--- src/rtl/rom_pkg.sv ---
// Shared definitions for the ROM read master: default widths and FSM state encoding.
package rom_pkg;

  localparam int AW_DEF = 4;
  localparam int DW_DEF = 4;

  typedef enum logic [2:0] {
    S_IDLE  = 3'd0,
    S_ISSUE = 3'd1,
    S_WAIT  = 3'd2,
    S_HOLD  = 3'd3,
    S_DONE  = 3'd4
  } state_t;

endpackage

--- src/rtl/rom_lat_counter.sv ---
// Loadable down-counter that times the ROM read latency.
// expire is high in the cycle whose decrement brings the count to zero,
// which is the cycle the ROM data is valid and gets captured.
module rom_lat_counter #(
  parameter int RD_LAT = 1
) (
  input  logic clk,
  input  logic rst_n,
  input  logic load,
  input  logic dec,
  output logic expire
);

  localparam int CW = $clog2(RD_LAT + 1);

  logic [CW-1:0] cnt;

  // load takes priority; decrement saturates at zero
  always_ff @(posedge clk) begin
    if (!rst_n)              cnt <= '0;
    else if (load)           cnt <= CW'(RD_LAT);
    else if (dec && cnt != 0) cnt <= cnt - CW'(1);
  end

  assign expire = (cnt == CW'(1));

endmodule

--- src/rtl/rom_reader.sv ---
// ROM read master: walks an address window, one outstanding read at a time,
// streams words out over valid/ready, keeps an XOR checksum, pulses done.
module rom_reader
  import rom_pkg::*;
#(
  parameter int AW     = AW_DEF,
  parameter int DW     = DW_DEF,
  parameter int RD_LAT = 1
) (
  input  logic          clk,
  input  logic          rst_n,
  input  logic          start,
  input  logic [AW-1:0] base_addr,
  input  logic [AW:0]   len,
  output logic          rom_en,
  output logic [AW-1:0] rom_addr,
  input  logic [DW-1:0] rom_data,
  output logic          out_valid,
  input  logic          out_ready,
  output logic [DW-1:0] out_data,
  output logic          out_last,
  output logic          busy,
  output logic          done,
  output logic [DW-1:0] checksum
);

  state_t        state;
  logic [AW-1:0] cur_addr;
  logic [AW:0]   remaining;
  logic          lat_expire;

  // counter is loaded while the read is issued and runs through WAIT
  rom_lat_counter #(.RD_LAT(RD_LAT)) u_lat (
    .clk    (clk),
    .rst_n  (rst_n),
    .load   (state == S_ISSUE),
    .dec    (state == S_WAIT),
    .expire (lat_expire)
  );

  // main FSM; all outputs registered, rom_en/rom_addr set on entry to ISSUE
  always_ff @(posedge clk) begin
    if (!rst_n) begin
      state     <= S_IDLE;
      cur_addr  <= '0;
      remaining <= '0;
      rom_en    <= 1'b0;
      rom_addr  <= '0;
      out_valid <= 1'b0;
      out_data  <= '0;
      out_last  <= 1'b0;
      busy      <= 1'b0;
      done      <= 1'b0;
      checksum  <= '0;
    end else begin
      done <= 1'b0;
      case (state)
        S_IDLE: begin
          if (start) begin
            checksum <= '0;
            if (len != '0) begin
              cur_addr  <= base_addr;
              remaining <= len;
              rom_en    <= 1'b1;
              rom_addr  <= base_addr;
              busy      <= 1'b1;
              state     <= S_ISSUE;
            end else begin
              // empty window: completes without ever going busy
              done <= 1'b1;
            end
          end
        end
        S_ISSUE: begin
          rom_en <= 1'b0;
          state  <= S_WAIT;
        end
        S_WAIT: begin
          if (lat_expire) begin
            out_data  <= rom_data;
            out_valid <= 1'b1;
            out_last  <= (remaining == (AW+1)'(1));
            state     <= S_HOLD;
          end
        end
        S_HOLD: begin
          if (out_ready) begin
            checksum  <= checksum ^ out_data;
            remaining <= remaining - (AW+1)'(1);
            cur_addr  <= cur_addr + AW'(1);
            out_valid <= 1'b0;
            out_last  <= 1'b0;
            if (remaining == (AW+1)'(1)) begin
              done  <= 1'b1;
              state <= S_DONE;
            end else begin
              // address wraps naturally at 2^AW
              rom_en   <= 1'b1;
              rom_addr <= cur_addr + AW'(1);
              state    <= S_ISSUE;
            end
          end
        end
        S_DONE: begin
          busy  <= 1'b0;
          state <= S_IDLE;
        end
        default: state <= S_IDLE;
      endcase
    end
  end

endmodule

--- config.mk ---
export PLATFORM = asap7
export DESIGN_NAME = rom_reader
export DESIGN_NICKNAME = d
export VERILOG_FILES = /design/src/rtl/rom_pkg.sv /design/src/rtl/rom_lat_counter.sv /design/src/rtl/rom_reader.sv
export SDC_FILE = /design/constraint.sdc
export NUM_CORES = 1
export LEC_CHECK = 0
export ABC_AREA = 1
export BUFFER_PORTS_ARGS = -buffer_cell BUFx2_ASAP7_75t_R
export CAP_MARGIN = 0
export CORE_MARGIN = 3
export CORE_UTILIZATION = 45
export CORNER = WC
export CTS_BUF_LIST = BUFx4_ASAP7_75t_R BUFx8_ASAP7_75t_R
export DETAILED_ROUTE_END_ITERATION = 8
export PLACE_DENSITY = 0.81
export SYNTH_ARGS = -nofsm -noshare
export SYNTH_HDL_FRONTEND = slang
export SYNTH_SLANG_ARGS = --single-unit
export TNS_END_PERCENT = 5
--- constraint.sdc ---
# times in ps, capacitances in fF
create_clock -name clk -period 350 [get_ports clk]
set_clock_uncertainty 5 [all_clocks]
set_input_delay 70 -clock clk [delete_from_list [all_inputs] [get_ports clk]]
set_output_delay 70 -clock clk [all_outputs]
set_load 2 [all_outputs]
# Yosys cells after proc, flatten, opt, wreduce, memory -nomap -nowiden
# Index checks and enable logic that the tools add are counted.
dict set report word_totals {
  inputBits 17
  register_bits 30
  output_inout_bits 17
}
dict set report op_classes {
  addsub 3
  n_bitwise 1
  eq_ne 10
  reduce_logical 16
  n_mux 38
}
# cell count
set ops {}
lappend ops {{$mux 4} 7}
lappend ops {{$pmux 4 s2} 3}
lappend ops {{$mux 3} 5}
lappend ops {{$mux 5} 3}
lappend ops {{$mux 1} 13}
lappend ops {{$pmux 3 s4} 1}
lappend ops {{$ne 2x2->1 const B} 5}
lappend ops {{$pmux 5 s2} 1}
lappend ops {{$reduce_and 5->1} 2}
lappend ops {{$reduce_and 3->1} 3}
lappend ops {{$pmux 1 s2} 4}
lappend ops {{$reduce_and 4->1} 2}
lappend ops {{$reduce_bool 2->1} 4}
lappend ops {{$eq 3x2->1 const B} 2}
lappend ops {{$eq 5x1->1 const B} 1}
lappend ops {{$reduce_bool 5->1} 1}
lappend ops {{$sub 5x1->5 const B} 1}
lappend ops {{$add 4x1->4 const B} 1}
lappend ops {{$xor 4x4->4} 1}
lappend ops {{$eq 3x1->1 const B} 1}
lappend ops {{$eq 3x3->1 const B} 1}
lappend ops {{$logic_not 3->1} 1}
lappend ops {{$pmux 1 s3} 1}
lappend ops {{$reduce_bool 3->1} 1}
lappend ops {{other kinds (3)} 3}

# Logic depth before layout (Yosys ltp)
# Gate-level depths: netlist of run 1.
dict set report depth {
  depth_word 4
  ltp_mapped 8
  mapped_depth_nobuf 8
}

# Cells and area by module
# From an unflattened synthesis of run 1, not the netlist that was laid out.
dict set report hier_totals {
  cells_unflattened 215
  area_unflattened_um2 27.585
}
# mod instances cells_each area_each_um2
set modules_own_cells {}
lappend modules_own_cells {rom_reader 1 208 26.783}
lappend modules_own_cells {rom_lat_counter 1 7 0.802}

# Worst setup path after synthesis of run 1
# Ideal clock, no wire load.
dict set report synth_path {
  path_type {flip-flop to flip-flop}
  from {register state[2]}
  to {register cur_addr[3]}
  slack_ps -39.1
  t_required_ps 316.5
  path_stages_with_launch 9
  arrival_ps 355.6
  cell_sequence {DFFHQNx1 INVx3 NOR2x2 NAND3x2 NAND2x2 NAND2x2 BUFx12f AO21x2 NOR2x2}
}
dict set report synth_between {
  elab_chain_len 3
  elab_cells_between_ends 8
}
# element line_no
set synth_lines {}
lappend synth_lines {{start, declared} rom_reader.sv:27} ;# state_t state;
lappend synth_lines {{start signal, assigned} rom_reader.sv:44} ;# state <= S_IDLE;
lappend synth_lines {{start signal, assigned} rom_reader.sv:67} ;# state <= S_ISSUE;
lappend synth_lines {{start signal, assigned} rom_reader.sv:76} ;# state <= S_WAIT;
lappend synth_lines {{$eq 3x2->1 or $logic_not 3->1 (tied branches)} rom_reader.sv:57} ;# case (state)
lappend synth_lines {{$ne 2x2->1 (no source line) or $reduce_bool 2->1 (tied branches)} -}
lappend synth_lines {{$reduce_and 4->1 (no source line)} -}
lappend synth_lines {{end signal, assigned} rom_reader.sv:62} ;# cur_addr <= base_addr;
lappend synth_lines {{end signal, assigned} rom_reader.sv:90} ;# cur_addr <= cur_addr + AW'(1);
lappend synth_lines {{end, declared} rom_reader.sv:28} ;# logic [AW-1:0] cur_addr;
# Several ways; a longest one is shown, not always the timed one.
# A chain may end at the register's enable or synchronous reset.

# Worst setup path after layout of run 1
dict set report layout_path {
  from {register state[0]}
  to {register out_last}
}
dict set report layout_between {
  elab_chain_len 3
  elab_cells_between_ends 7
}
# element line_no
set layout_lines {}
lappend layout_lines {{$eq 3x2->1} rom_reader.sv:57}
lappend layout_lines {{$ne 2x2->1 (no source line) or $reduce_bool 2->1 (tied branches)} -}
lappend layout_lines {{$reduce_and 3->1 (no source line)} -}
lappend layout_lines {{end signal, assigned} rom_reader.sv:82} ;# out_last <= (remaining == (AW+1)'(1));
lappend layout_lines {{end, declared} rom_reader.sv:21} ;# output logic out_last,
# Several ways; a longest one is shown, not always the timed one.

==> summary.txt, run 1 <==
Min path
  • Hold EP: out_data[0]
  • Min-delay worst type: in -> reg
  • Beginning of the worst hold path: rom_data[0]
  • Hold Path Stages: 2

Placed design
  • Post-DP HPWL: 414.1 um
  • Port-buffer cells: 33
  • Dpl cells: 313
  • Final GP Congestion: 0.5020
  • Pre-CTS setup slack: -24.47 ps

GRT
  • Vias in the first global route: 1,700
  • GR Util All Layers: 0.03438
  • Total grt overflow: 0
  • Global-route wire length before repair: between 700 and 800 um
  • Largest net degree at the start of global routing: 14

Detailed routing
  • Initial detailed-routing violation count: 23
  • WL final: 498 um
  • Total iterations of the first detailed-routing run: 2
  • DRC errors left: 0
  • DR WL M4: 48 um
  • WL M2: 201 um
  • Vias per cell: approximately 5.5
  • Antenna-violating nets left: 0
  • DR WL M3: approximately 210 um
  • Wire per inst: ~1.5 um
  • Vias: ~1,800

Clocking
  • CTS Buf Count: 5
  • Clock Latency Late Sink: around 77 ps
  • CTS clk-pin slew, worst paths: between 20 and 30 ps
  • H-tree Lvls: 2
  • CTS tree: built
  • Clock Tree Root: BUFx4
  • Clk buf depth: 2
  • CTS sink cnt: 30

Pwr
  • Power Density: 9735 mW/mm^2
  • Clock power share: 0.183
  • Peak VDD IR: 0.002512 V
  • Comb power frac: 0.457
  • Switching pwr: 0.0001116 W
  • Pleak: 402.6 nW
  • Part of the power in registers: 0.360
  • Internal power: about 0.00021 W
  • Switching share of total power: 0.3505
  • Design Power: 0.0003184 W

Logic synthesis
  • Sequential-to-total area share from yosys stat: 0.3468
  • Mean post-synth cell area: 0.1236 um^2
  • Cell area after synthesis: 25.22 um^2
  • Post-Synthesis Cells: approximately 200
  • Cell variety after synth: 31
  • Area contributors post-synth: DFFHQNx1 35%, NOR2x1 9.0%, AO21x1 6.9%
  • Syn Nets: 221
  • Synth Register Bits: 30
  • Yosys warning count: 1
  • Post-synth top area share: 0.3468
  • Yosys top cell by area: DFFHQNx1

Critical path
  • Critical path type: reg -> reg
  • R2r endpoint: out_last
  • Critical path cell sequence: BUFx2 -> NAND2x1 -> NOR2x1 -> AND2x2 -> INVx1 -> AND3x1 -> OA21x2
  • Required @ worst endpoint: 404 ps
  • Worst path slowest cell: DFFHQNx1
  • Worst Reg2Reg Path Length in Cells: 7
  • Critical path capture point type: flop
  • Max incr delay on CP: 101 ps
  • R2r startpoint: state[0]
  • FF-to-FF setup slack: -2 ps
  • Crit start category: flop
  • Top cell family by delay on the critical path: simple AND/OR/NAND/NOR gates
  • Crit Path Max Fanout: 4
  • Stages on the worst setup path: 7
  • Critical path arrival: 406 ps
  • Worst Path Buf+Inv: 2

STA
  • Fin crit period: 352.4 ps
  • Setup violators final: 7
  • Final WS setup: -2.418 ps
  • Max Freq: between 2 and 3 GHz
  • TNS Setup: -4.427 ps
  • Post-route clock period utilization: 1.007
  • Worst-case hold slack: 22.82 ps
  • Final max-slew violation count: 0
  • Slew headroom: 0.4599
  • Worst Tran Pin Value: 172.8 ps
  • RSZ-0062 raised after global routing: yes
  • Final Hold Vio Count: 0

Final layout
  • Final cell count without fillers: ~330
  • Area grow syn2layout: 29.66%
  • Antenna Cells: 0
  • Layout Nets: 289
  • Ratio of cells with drive above 1 in the final layout: 0.4542

Floorplan
  • Total die area: 181.9 um^2
  • Initial Util: 0.4822
  • Site Rows: 26
  • Die Width: approximately 13 um
  • Num ports: 34
  • Die Y: between 10 and 15 um
  • Core box area: 52.31 um^2

Run status
  • Failing checks: negative setup slack
  • Result of the run: finished with violations

Job
  • Max Cap Viol: 0
-- worst max path at each step --
stage                  start      endpoint  slack (ps)
finish              state[0]      out_last          -2
global route        state[2]  remaining[4]         -13
CTS                 state[1]   rom_addr[3]          -6
detailed placement  state[2]  remaining[4]         -24
global placement    state[1]  remaining[4]         -17
floorplan           state[2]   cur_addr[2]         -38
-- per-stage QoR --
stage / area, um^2 / utilization
floorplan: 25.28 / -
global placement: 30.79 / 0.5886
detailed placement: 30.79 / 0.5886
CTS: 32.54 / 0.6221
global route: 32.70 / 0.6251
finish: 32.70 / 0.6251
-- area by class of cell --
class,instances,area [um^2]
fill,300,19.61
multi-input combinational,138,15.03
sequential,30,8.748
timing repair buffer,64,5.030
inverter,33,1.531
tap,52,1.516
clock buffer,7,0.7873
clock inverter,1,0.05832
-- power groups by stage --
stage / Sequential [W] / Combinational (W) / Clock (W)
after floorplan: 0.000118 / 0.000105 / 0
after global placement: 0.000118 / 0.000134 / 0
after detailed placement: 0.000118 / 0.000135 / 0
after CTS: 0.000115 / 0.000145 / 0.0000591
after global routing: 0.000116 / 0.000154 / 0.0000618
final: 0.000115 / 0.000145 / 0.0000581
-- Yosys cell counts (all sizes together) --
library cell,count
OA21,11
NAND2,19
AND2,13
NOR2,28
OR3,3
OAI21,7
AOI211,1
NOR3,1
DFFHQN,30
XOR2,2
INV,33
OR2,3
BUF,4
AOI221,1
OAI22,1
NAND3,5
OR4,1
AND4,1
AND3,7
XNOR2,3
AOI21,9
AO21,21
-- logic make-up after synthesis --
kind of cell / synth area share
buf+inv: 0.08150
xor+xnor: 0.03179
flops: 0.3468
compound gates: 0.2127
simple gates: 0.3272
-- metal layers --
metal | part of all wire | global-route usage | vias to the layer above
M3 | 0.42 | 0.05684 | 74
M4 | 0.096 | 0.01617 | 27
M6 | 0 | 0 | 0
M1 | - | - | 782
M5 | 0.082 | 0.02041 | 0
M7 | 0 | 0 | -
M2 | 0.40 | 0.07622 | 906
-- placed cells by master (no fill, tap or decap) --
master | synthesis | final
BUFx2 | 1 | 57
DFFHQNx1 | 30 | 30
INVx1 | 30 | 29
NOR2x1 | 26 | 25
AO21x1 | 20 | 20
NAND2x1 | 16 | 14
AND2x2 | 13 | 13
OA21x2 | 11 | 11
AOI21x1 | 9 | 9
OAI21x1 | 7 | 7
AND3x1 | 7 | 6
BUFx4 | 0 | 6
NAND3x2 | 3 | 5
NAND2x2 | 3 | 5
BUFx6f | 0 | 4
NOR2x2 | 2 | 3
INVx2 | 1 | 3
OR3x1 | 3 | 3
XNOR2x2 | 3 | 3
OR2x2 | 3 | 3
INVx3 | 2 | 2
XOR2x2 | 2 | 2
BUFx3 | 1 | 2
NAND3x1 | 2 | 1
AND3x2 | 0 | 1
NOR3x1 | 1 | 1
AOI221x1 | 1 | 1
AO21x2 | 1 | 1
OAI22x1 | 1 | 1
OR4x2 | 1 | 1
AND4x1 | 1 | 1
AOI211x1 | 1 | 1
BUFx8 | 0 | 1
BUFx4f | 1 | 1
-- registers in the layout, indices dropped and copies added, names as in the netlist --
signal	cells
remaining	5
checksum	4
cur_addr	4
out_data	4
rom_addr	4
state	3
busy	1
done	1
out_last	1
out_valid	1
rom_en	1
u_lat.expire	1
-- what timing repair did --
item                                    in CTS  in global routing
pin swaps                                    8                  4
gates cloned                                 1                  0
setup buffers                                3                  0
hold buffers                                 0                  0
gates resized for setup                      7                  5
endpoints found under the setup margin      17                 17
No activity file was read; power rests on OpenSTA's default activity.
==> inputs of run 2 (changes only) <==
Settings changed: SETUP_SLACK_MARGIN set to 50.0.
==> run 2 against run 1 <==
  * Worst hold slack got worse by 0.74 ps
  * Count of clock-buffer cells in the layout is the same
  * Die area unchanged
  * Sequential power about the same
  * Largest cell class unchanged
  * Critical endpoint unchanged
  * Final cell count unchanged
  * The flow still finishes with violations (negative setup slack)
==> summary.txt, run 2 (synthesis results as in run 1) <==
Run status
  • Result of the run: finished with violations (unchanged)
  • Failing checks: negative setup slack (unchanged)

STA
  • Final Hold Vio Count: 0 (unchanged)
  • Max Freq: 2.851 GHz (was 2.838 GHz)
  • Final max-slew violation count: 0 (unchanged)
  • Final WS setup: -0.7158 ps (was -2.418 ps)
  • Fin crit period: 350.7 ps (was 352.4 ps)
  • Worst Tran Pin Value: 173.3 ps (was 172.8 ps)
  • Post-route clock period utilization: 1.002 (was 1.007)
  • Setup violators final: 5 (was 7)
  • TNS Setup: -1.516 ps (was -4.427 ps)
  • Slew headroom: 0.4583 (was 0.4599)
  • RSZ-0062 raised after global routing: yes (unchanged)

Clocking
  • CTS Hold Bufs: 0 (unchanged)
  • Clk buf depth: 2 (unchanged)
  • CTS Buf Count: 5 (unchanged)
  • CTS tree: built (unchanged)
  • CTS sink cnt: 30 (unchanged)
  • H-tree Lvls: 2 (unchanged)
  • Clock Latency Late Sink: 77 ps (about the same)
  • Clock Tree Root: BUFx4 (unchanged)
  • CTS clk-pin slew, worst paths: 30 ps (was 29 ps)

Critical path
  • Critical path type: reg -> reg (unchanged)
  • Critical path arrival: 405 ps (was 406 ps)
  • Max incr delay on CP: 101 ps (about the same)
  • Critical path capture point type: flop (unchanged)
  • Worst path slowest cell: DFFHQNx1 (unchanged)
  • Crit Path Max Fanout: 4 (unchanged)
  • Critical path cell sequence: BUFx2 -> NAND2x1 -> NOR2x1 -> AND2x2 -> INVx1 -> AND3x1 -> OA21x2 (unchanged)
  • Critical path origin: state[0] (unchanged)
  • R2r startpoint: state[0] (unchanged)
  • Required @ worst endpoint: 404 ps (about the same)
  • Crit start category: flop (unchanged)

Placed design
  • Final GP Congestion: 0.5020 (unchanged)
  • Port-buffer cells: 33 (unchanged)
  • Post-DP HPWL: 414.1 um (unchanged)
  • Dpl cells: 313 (unchanged)
  • Area after DPL: 30.79 um^2 (unchanged)

Pwr
  • Clock power share: 0.181 (was 0.183)
  • Switching pwr: 0.0001130 W (was 0.0001116 W)
  • Peak VDD IR: 0.002530 V (was 0.002512 V)
  • Power Density: 9698 mW/mm^2 (was 9735 mW/mm^2)
  • Pleak: 428.7 nW (was 402.6 nW)
  • Internal power: 0.0002091 W (was 0.0002064 W)
  • Part of the power in registers: 0.356 (was 0.360)
  • Switching share of total power: 0.3504 (was 0.3505)
  • Comb power frac: 0.463 (was 0.457)

Job
  • Max Cap Viol: 0 (unchanged)

Detailed routing
  • Vias per cell: 5.582 (was 5.505)
  • Vias: 1,814 (was 1,789)
  • Initial detailed-routing violation count: 37 (was 23)
  • Total iterations of the first detailed-routing run: 2 (unchanged)
  • WL final: 503 um (was 498 um)
  • Top layer in use: M5 (unchanged)
  • DRC errors left: 0 (unchanged)
  • DR WL M4: 50 um (was 48 um)
  • DR WL M3: 212 um (was 207 um)
  • Wire per inst: 1.548 um (was 1.532 um)
  • Antenna-violating nets left: 0 (unchanged)
  • WL M2: 200 um (was 201 um)

Final layout
  • Layout Nets: 289 (unchanged)
  • Antenna Cells: 0 (unchanged)
  • Ratio of cells with drive above 1 in the final layout: 0.4725 (was 0.4542)
  • Area grow syn2layout: 31.85% (was 29.66%)
  • Most frequent cells in the layout: 47 x BUFx2, 30 x DFFHQNx1, 25 x INVx1 (was 57 x BUFx2, 30 x DFFHQNx1, 29 x INVx1)
  • Number of fill cells: 293 (was 300)
  • Most common cell after layout, fill and taps aside: BUFx2 (unchanged)
  • Max reg flops: 5 (unchanged)
  • Post-route cell area: 33.26 um^2 (was 32.70 um^2)
  • Final cell count without fillers: 325 (unchanged)
  • Top reg by flops: remaining (unchanged)

GRT
  • Total grt overflow: 0 (unchanged)
  • Largest net degree at the start of global routing: 14 (unchanged)
  • GR Util All Layers: 0.03457 (was 0.03438)
  • Vias in the first global route: 1,713 (was 1,700)
  • Global-route wire length before repair: 798 um (was 793 um)

Floorplan
  • Site Rows: 26 (unchanged)
  • Die Width: 13.49 um (unchanged)
  • Num ports: 34 (unchanged)
  • Initial Util: 0.4822 (unchanged)
  • Core box area: 52.31 um^2 (unchanged)
  • Die Y: 13.49 um (unchanged)
  • Total die area: 181.9 um^2 (unchanged)

Min path
  • Beginning of the worst hold path: rom_data[2] (was rom_data[0])
  • Min-delay worst type: in -> reg (unchanged)
[run 2: cell types whose count changed in the layout (fill, tap and decap cells not counted)]
cell	change
BUFx6f	+3
INVx2	+4
BUFx2	-10
AND2x2	-2
BUFx3	+7
NOR2x1	-1
NOR2x2	+1
INVx1	-4
AND2x4	+2
[run 2: final timing paths]
kind | endpoint | slack, ps | cells after the start
worst max-delay path | out_last | -0.7 | 7
worst min-delay path | out_data[2] | 22 | 2
worst max register to register | out_last | -0.7 | 7
worst min register to register | cur_addr[2] | 73 | 1
[run 2: power groups by stage]
| stage | sequential, W | combinational, W | clock (W) |
|---|---|---|---|
| 5_1_grt | 0.000116 | 0.000158 | 0.0000618 |
| 2_1_floorplan | 0.000118 | 0.000105 | 0 |
| 6_report | 0.000115 | 0.000149 | 0.0000584 |
| 3_5_place_dp | 0.000118 | 0.000135 | 0 |
| 3_3_place_gp | 0.000118 | 0.000134 | 0 |
| 4_1_cts | 0.000115 | 0.000148 | 0.0000591 |
[run 2: area by class of cell]
class                   instances  area [um^2]  share of cell area
multi-input cells             138        15.21              0.4573
clock inverters                 1      0.05832            0.001754
flip-flops and latches         30        8.748              0.2630
clock buffers                   7       0.7873             0.02367
repair buffers                 64        5.351              0.1609
well taps                      52        1.516             0.04559
inverters                      33        1.589             0.04779
[run 2: worst max-delay path: cells and delay by family (launching register included)]
kind / cells / cell delay, ps
DFF: 1 / 101
buffers and inverters: 2 / 71
and+or+nand+nor: 4 / 124
AOI/OAI and AO/OA: 1 / 32
[run 2: what timing repair did]
item,CTS,global route
setup endpoints to repair,34,40
gates cloned,1,0
resized for setup,18,14
setup buffers,3,0
pin swaps,15,5
[run 2: layer usage]
metal,up-vias,GRT usage
M1,783,-
M2,922,0.07547
M3,83,0.05817
M4,26,0.01639
M5,0,0.02041
M6,0,0
M7,-,0
[run 2: stage by stage]
step           hold WS [ps]  total power, W  utilization  setup WS (ps)
2_1_floorplan         70.42       0.0002231            -         -38.48
3_3_place_gp          72.93       0.0002511       0.5886         -17.26
3_5_place_dp          73.74       0.0002523       0.5886         -24.47
4_1_cts               20.99       0.0003217       0.6276         -6.375
5_1_grt               18.28       0.0003358       0.6357         -14.30
6_report              22.08       0.0003225       0.6357        -0.7158
==> inputs of run 3 (changes only) <==
==> constraint.sdc (replaced) <==
# times in ps, capacitances in fF
create_clock -name clk -period 350 [get_ports clk]
set_clock_uncertainty 5 [all_clocks]
set_input_delay 52.5 -clock clk [delete_from_list [all_inputs] [get_ports clk]]
set_output_delay 52.5 -clock clk [all_outputs]
set_load 2 [all_outputs]
==> run 3 against run 2 <==
  * The flow still finishes with violations (negative setup slack)
  * Register-to-register slack got worse by 6 ps
  * First-iteration DRC count is 57% higher
  * Worst hold slack got worse by 16 ps
  * Clock power is essentially flat
  * Non-clock buffer count grew 5
  * Critical path depth grew 1
  * Die area did not move
  * Sequential share of layout area hardly changed
  * Design area about the same
  * Core utilization about the same
  * Flip-flop and latch count is the same
==> summary.txt, run 3 (synthesis results as in run 1) <==
STA
  • Slew headroom: 0.4481 (was 0.4583)
  • Worst Tran Pin Value: 176.6 ps (was 173.3 ps)
  • Setup violators final: 9 (was 5)
  • Post-route clock period utilization: 1.020 (was 1.002)
  • Final Hold Vio Count: 0 (unchanged)
  • RSZ-0062 raised after global routing: yes (unchanged)
  • Fin crit period: 356.9 ps (was 350.7 ps)
  • Final WS setup: -6.856 ps (was -0.7158 ps)
  • Max Freq: 2.802 GHz (was 2.851 GHz)
  • TNS Setup: -41.01 ps (was -1.516 ps)
  • Final max-slew violation count: 0 (unchanged)

Detailed routing
  • WL final: 521 um (was 503 um)
  • Wire per inst: 1.579 um (was 1.548 um)
  • Initial detailed-routing violation count: 58 (was 37)
  • Vias: 1,865 (was 1,814)
  • Total iterations of the first detailed-routing run: 2 (unchanged)
  • DRC errors left: 0 (unchanged)
  • Antenna-violating nets left: 0 (unchanged)
  • Vias per cell: 5.652 (was 5.582)

Final layout
  • Most common cell after layout, fill and taps aside: BUFx2 (unchanged)
  • Most frequent cells in the layout: 58 x BUFx2, 30 x DFFHQNx1, 27 x INVx1 (was 47 x BUFx2, 30 x DFFHQNx1, 25 x INVx1)
  • Final Core Density: 0.6360 (was 0.6357)
  • Top reg by flops: remaining (unchanged)
  • Ratio of cells with drive above 1 in the final layout: 0.4676 (was 0.4725)
  • Antenna Cells: 0 (unchanged)
  • Post-route cell area: 33.27 um^2 (was 33.26 um^2)
  • Layout Nets: 294 (was 289)
  • Area grow syn2layout: 31.91% (was 31.85%)
  • Max reg flops: 5 (unchanged)

Min path
  • Min-delay worst type: in -> reg (unchanged)

Clocking
  • Clock Latency Late Sink: 78 ps (was 77 ps)
  • H-tree Lvls: 2 (unchanged)
  • CTS Buf Count: 5 (unchanged)
  • CTS tree: built (unchanged)
  • Clock Tree Root: BUFx4 (unchanged)
  • CTS sink cnt: 30 (unchanged)
  • CTS clk-pin slew, worst paths: 29 ps (was 30 ps)
  • Clk buf depth: 2 (unchanged)

Run status
  • Result of the run: finished with violations (unchanged)
  • Failing checks: negative setup slack (unchanged)

Floorplan
  • Total die area: 181.9 um^2 (unchanged)
  • Die Width: 13.49 um (unchanged)
  • Initial Util: 0.4822 (unchanged)
  • Num ports: 34 (unchanged)
  • Die Y: 13.49 um (unchanged)
  • Core box area: 52.31 um^2 (unchanged)
  • Site Rows: 26 (unchanged)

Pwr
  • Pleak: 414.5 nW (was 428.7 nW)
  • Design Power: 0.0003235 W (was 0.0003225 W)
  • Peak VDD IR: 0.002823 V (was 0.002530 V)
  • Power Density: 9723 mW/mm^2 (was 9698 mW/mm^2)

Critical path
  • Crit start category: flop (unchanged)
  • Crit Path Max Fanout: 5 (was 4)
  • Critical path origin: state[2] (was state[0])
  • Critical path arrival: 409 ps (was 405 ps)
  • Required @ worst endpoint: 402 ps (was 404 ps)
  • R2r startpoint: state[2] (was state[0])
  • Critical path capture point type: flop (unchanged)
  • R2r endpoint: rom_addr[2] (was out_last)
  • Critical path endpoint: rom_addr[2] (was out_last)
  • Worst Reg2Reg Path Length in Cells: 8 (was 7)
  • FF-to-FF setup slack: -7 ps (was -0.7 ps)
  • Critical path type: reg -> reg (unchanged)

GRT
  • Largest net degree at the start of global routing: 14 (unchanged)
  • Global-route wire length before repair: 856 um (was 798 um)
  • Total grt overflow: 0 (unchanged)
  • GR Util All Layers: 0.03680 (was 0.03457)
  • Vias in the first global route: 1,790 (was 1,713)

Job
  • Max Cap Viol: 0 (unchanged)

Placed design
  • Final GP Congestion: 0.5005 (was 0.5020)
  • Area after DPL: 30.79 um^2 (unchanged)
  • Pre-CTS setup slack: -27.85 ps (was -24.47 ps)
  • Port-buffer cells: 33 (unchanged)
  • Post-DP HPWL: 423.7 um (was 414.1 um)
## run 3: cell count changes in the layout (fill, tap and decap cells not counted), sizes merged
cell  previous run  this run
BUF             71        76
## run 3: stage by stage
| step | instances | hold slack [ps] |
|---|---|---|
| 6_report | 330 | 5.718 |
| 5_1_grt | 330 | 1.401 |
| 4_1_cts | 326 | 2.393 |
| 3_5_place_dp | 313 | 73.13 |
| 3_3_place_gp | 313 | 72.60 |
| 2_1_floorplan | 204 | 64.64 |
## run 3: area by class of cell
cell class	instances	area, um^2
Clock buffer	7	0.7873
Inverter	33	1.575
Multi-Input combinational cell	138	15.13
Sequential cell	30	8.748
Clock inverter	1	0.05832
Fill cell	289	19.04
Tap cell	52	1.516
Timing Repair Buffer	69	5.453
## run 3: worst max-delay path, stage by stage (launching register included)
cell and delay (ps):
DFFHQNx1 103, INVx3 26, NOR2x2 29, NAND2x2 36, INVx3 24, NAND2x2 31
NAND3x2 26, AND2x2 38, NOR2x1 16
## run 3: metal layers
| layer | vias to the layer above | routed length (um) | global-route usage |
|---|---|---|---|
| M1 | 792 | - | - |
| M2 | 973 | 208 | 0.07854 |
| M3 | 70 | 227 | 0.06546 |
| M4 | 28 | 48 | 0.01857 |
| M5 | 2 | 36 | 0.01797 |
| M6 | 0 | 0 | 0 |
| M7 | - | 0 | 0 |
## run 3: how the worst min path moves through the flow
stage / start / to / slack [ps] / cells past startpoint
after floorplan: rom_data[3] / out_data[3] / 65 / 1
after global placement: cur_addr[2] / cur_addr[2] / 73 / 1
after detailed placement: cur_addr[2] / cur_addr[2] / 73 / 1
after CTS: rom_data[3] / out_data[3] / 2 / 2
after global routing: rom_data[0] / out_data[0] / 1 / 2
final: rom_data[0] / out_data[0] / 6 / 2
## run 3: report_power, final
| group | switching [W] | internal (W) | leakage [nW] |
|---|---|---|---|
| Sequential | 0.0000117 | 0.000103 | 80.3 |
| Combinational | 0.0000754 | 0.0000743 | 320 |
| Clock | 0.0000265 | 0.0000321 | 13.9 |
## run 3: repair_timing
| item | CTS | global route |
|---|---|---|
| setup buffers | 4 | 1 |
| gates resized for setup | 15 | 3 |
| cloned | 1 | 0 |
| endpoints found under the hold margin | 0 | 3 |
| setup endpoints to repair | 29 | 31 |
| hold buffers | 0 | 3 |
| pin swaps | 14 | 6 |
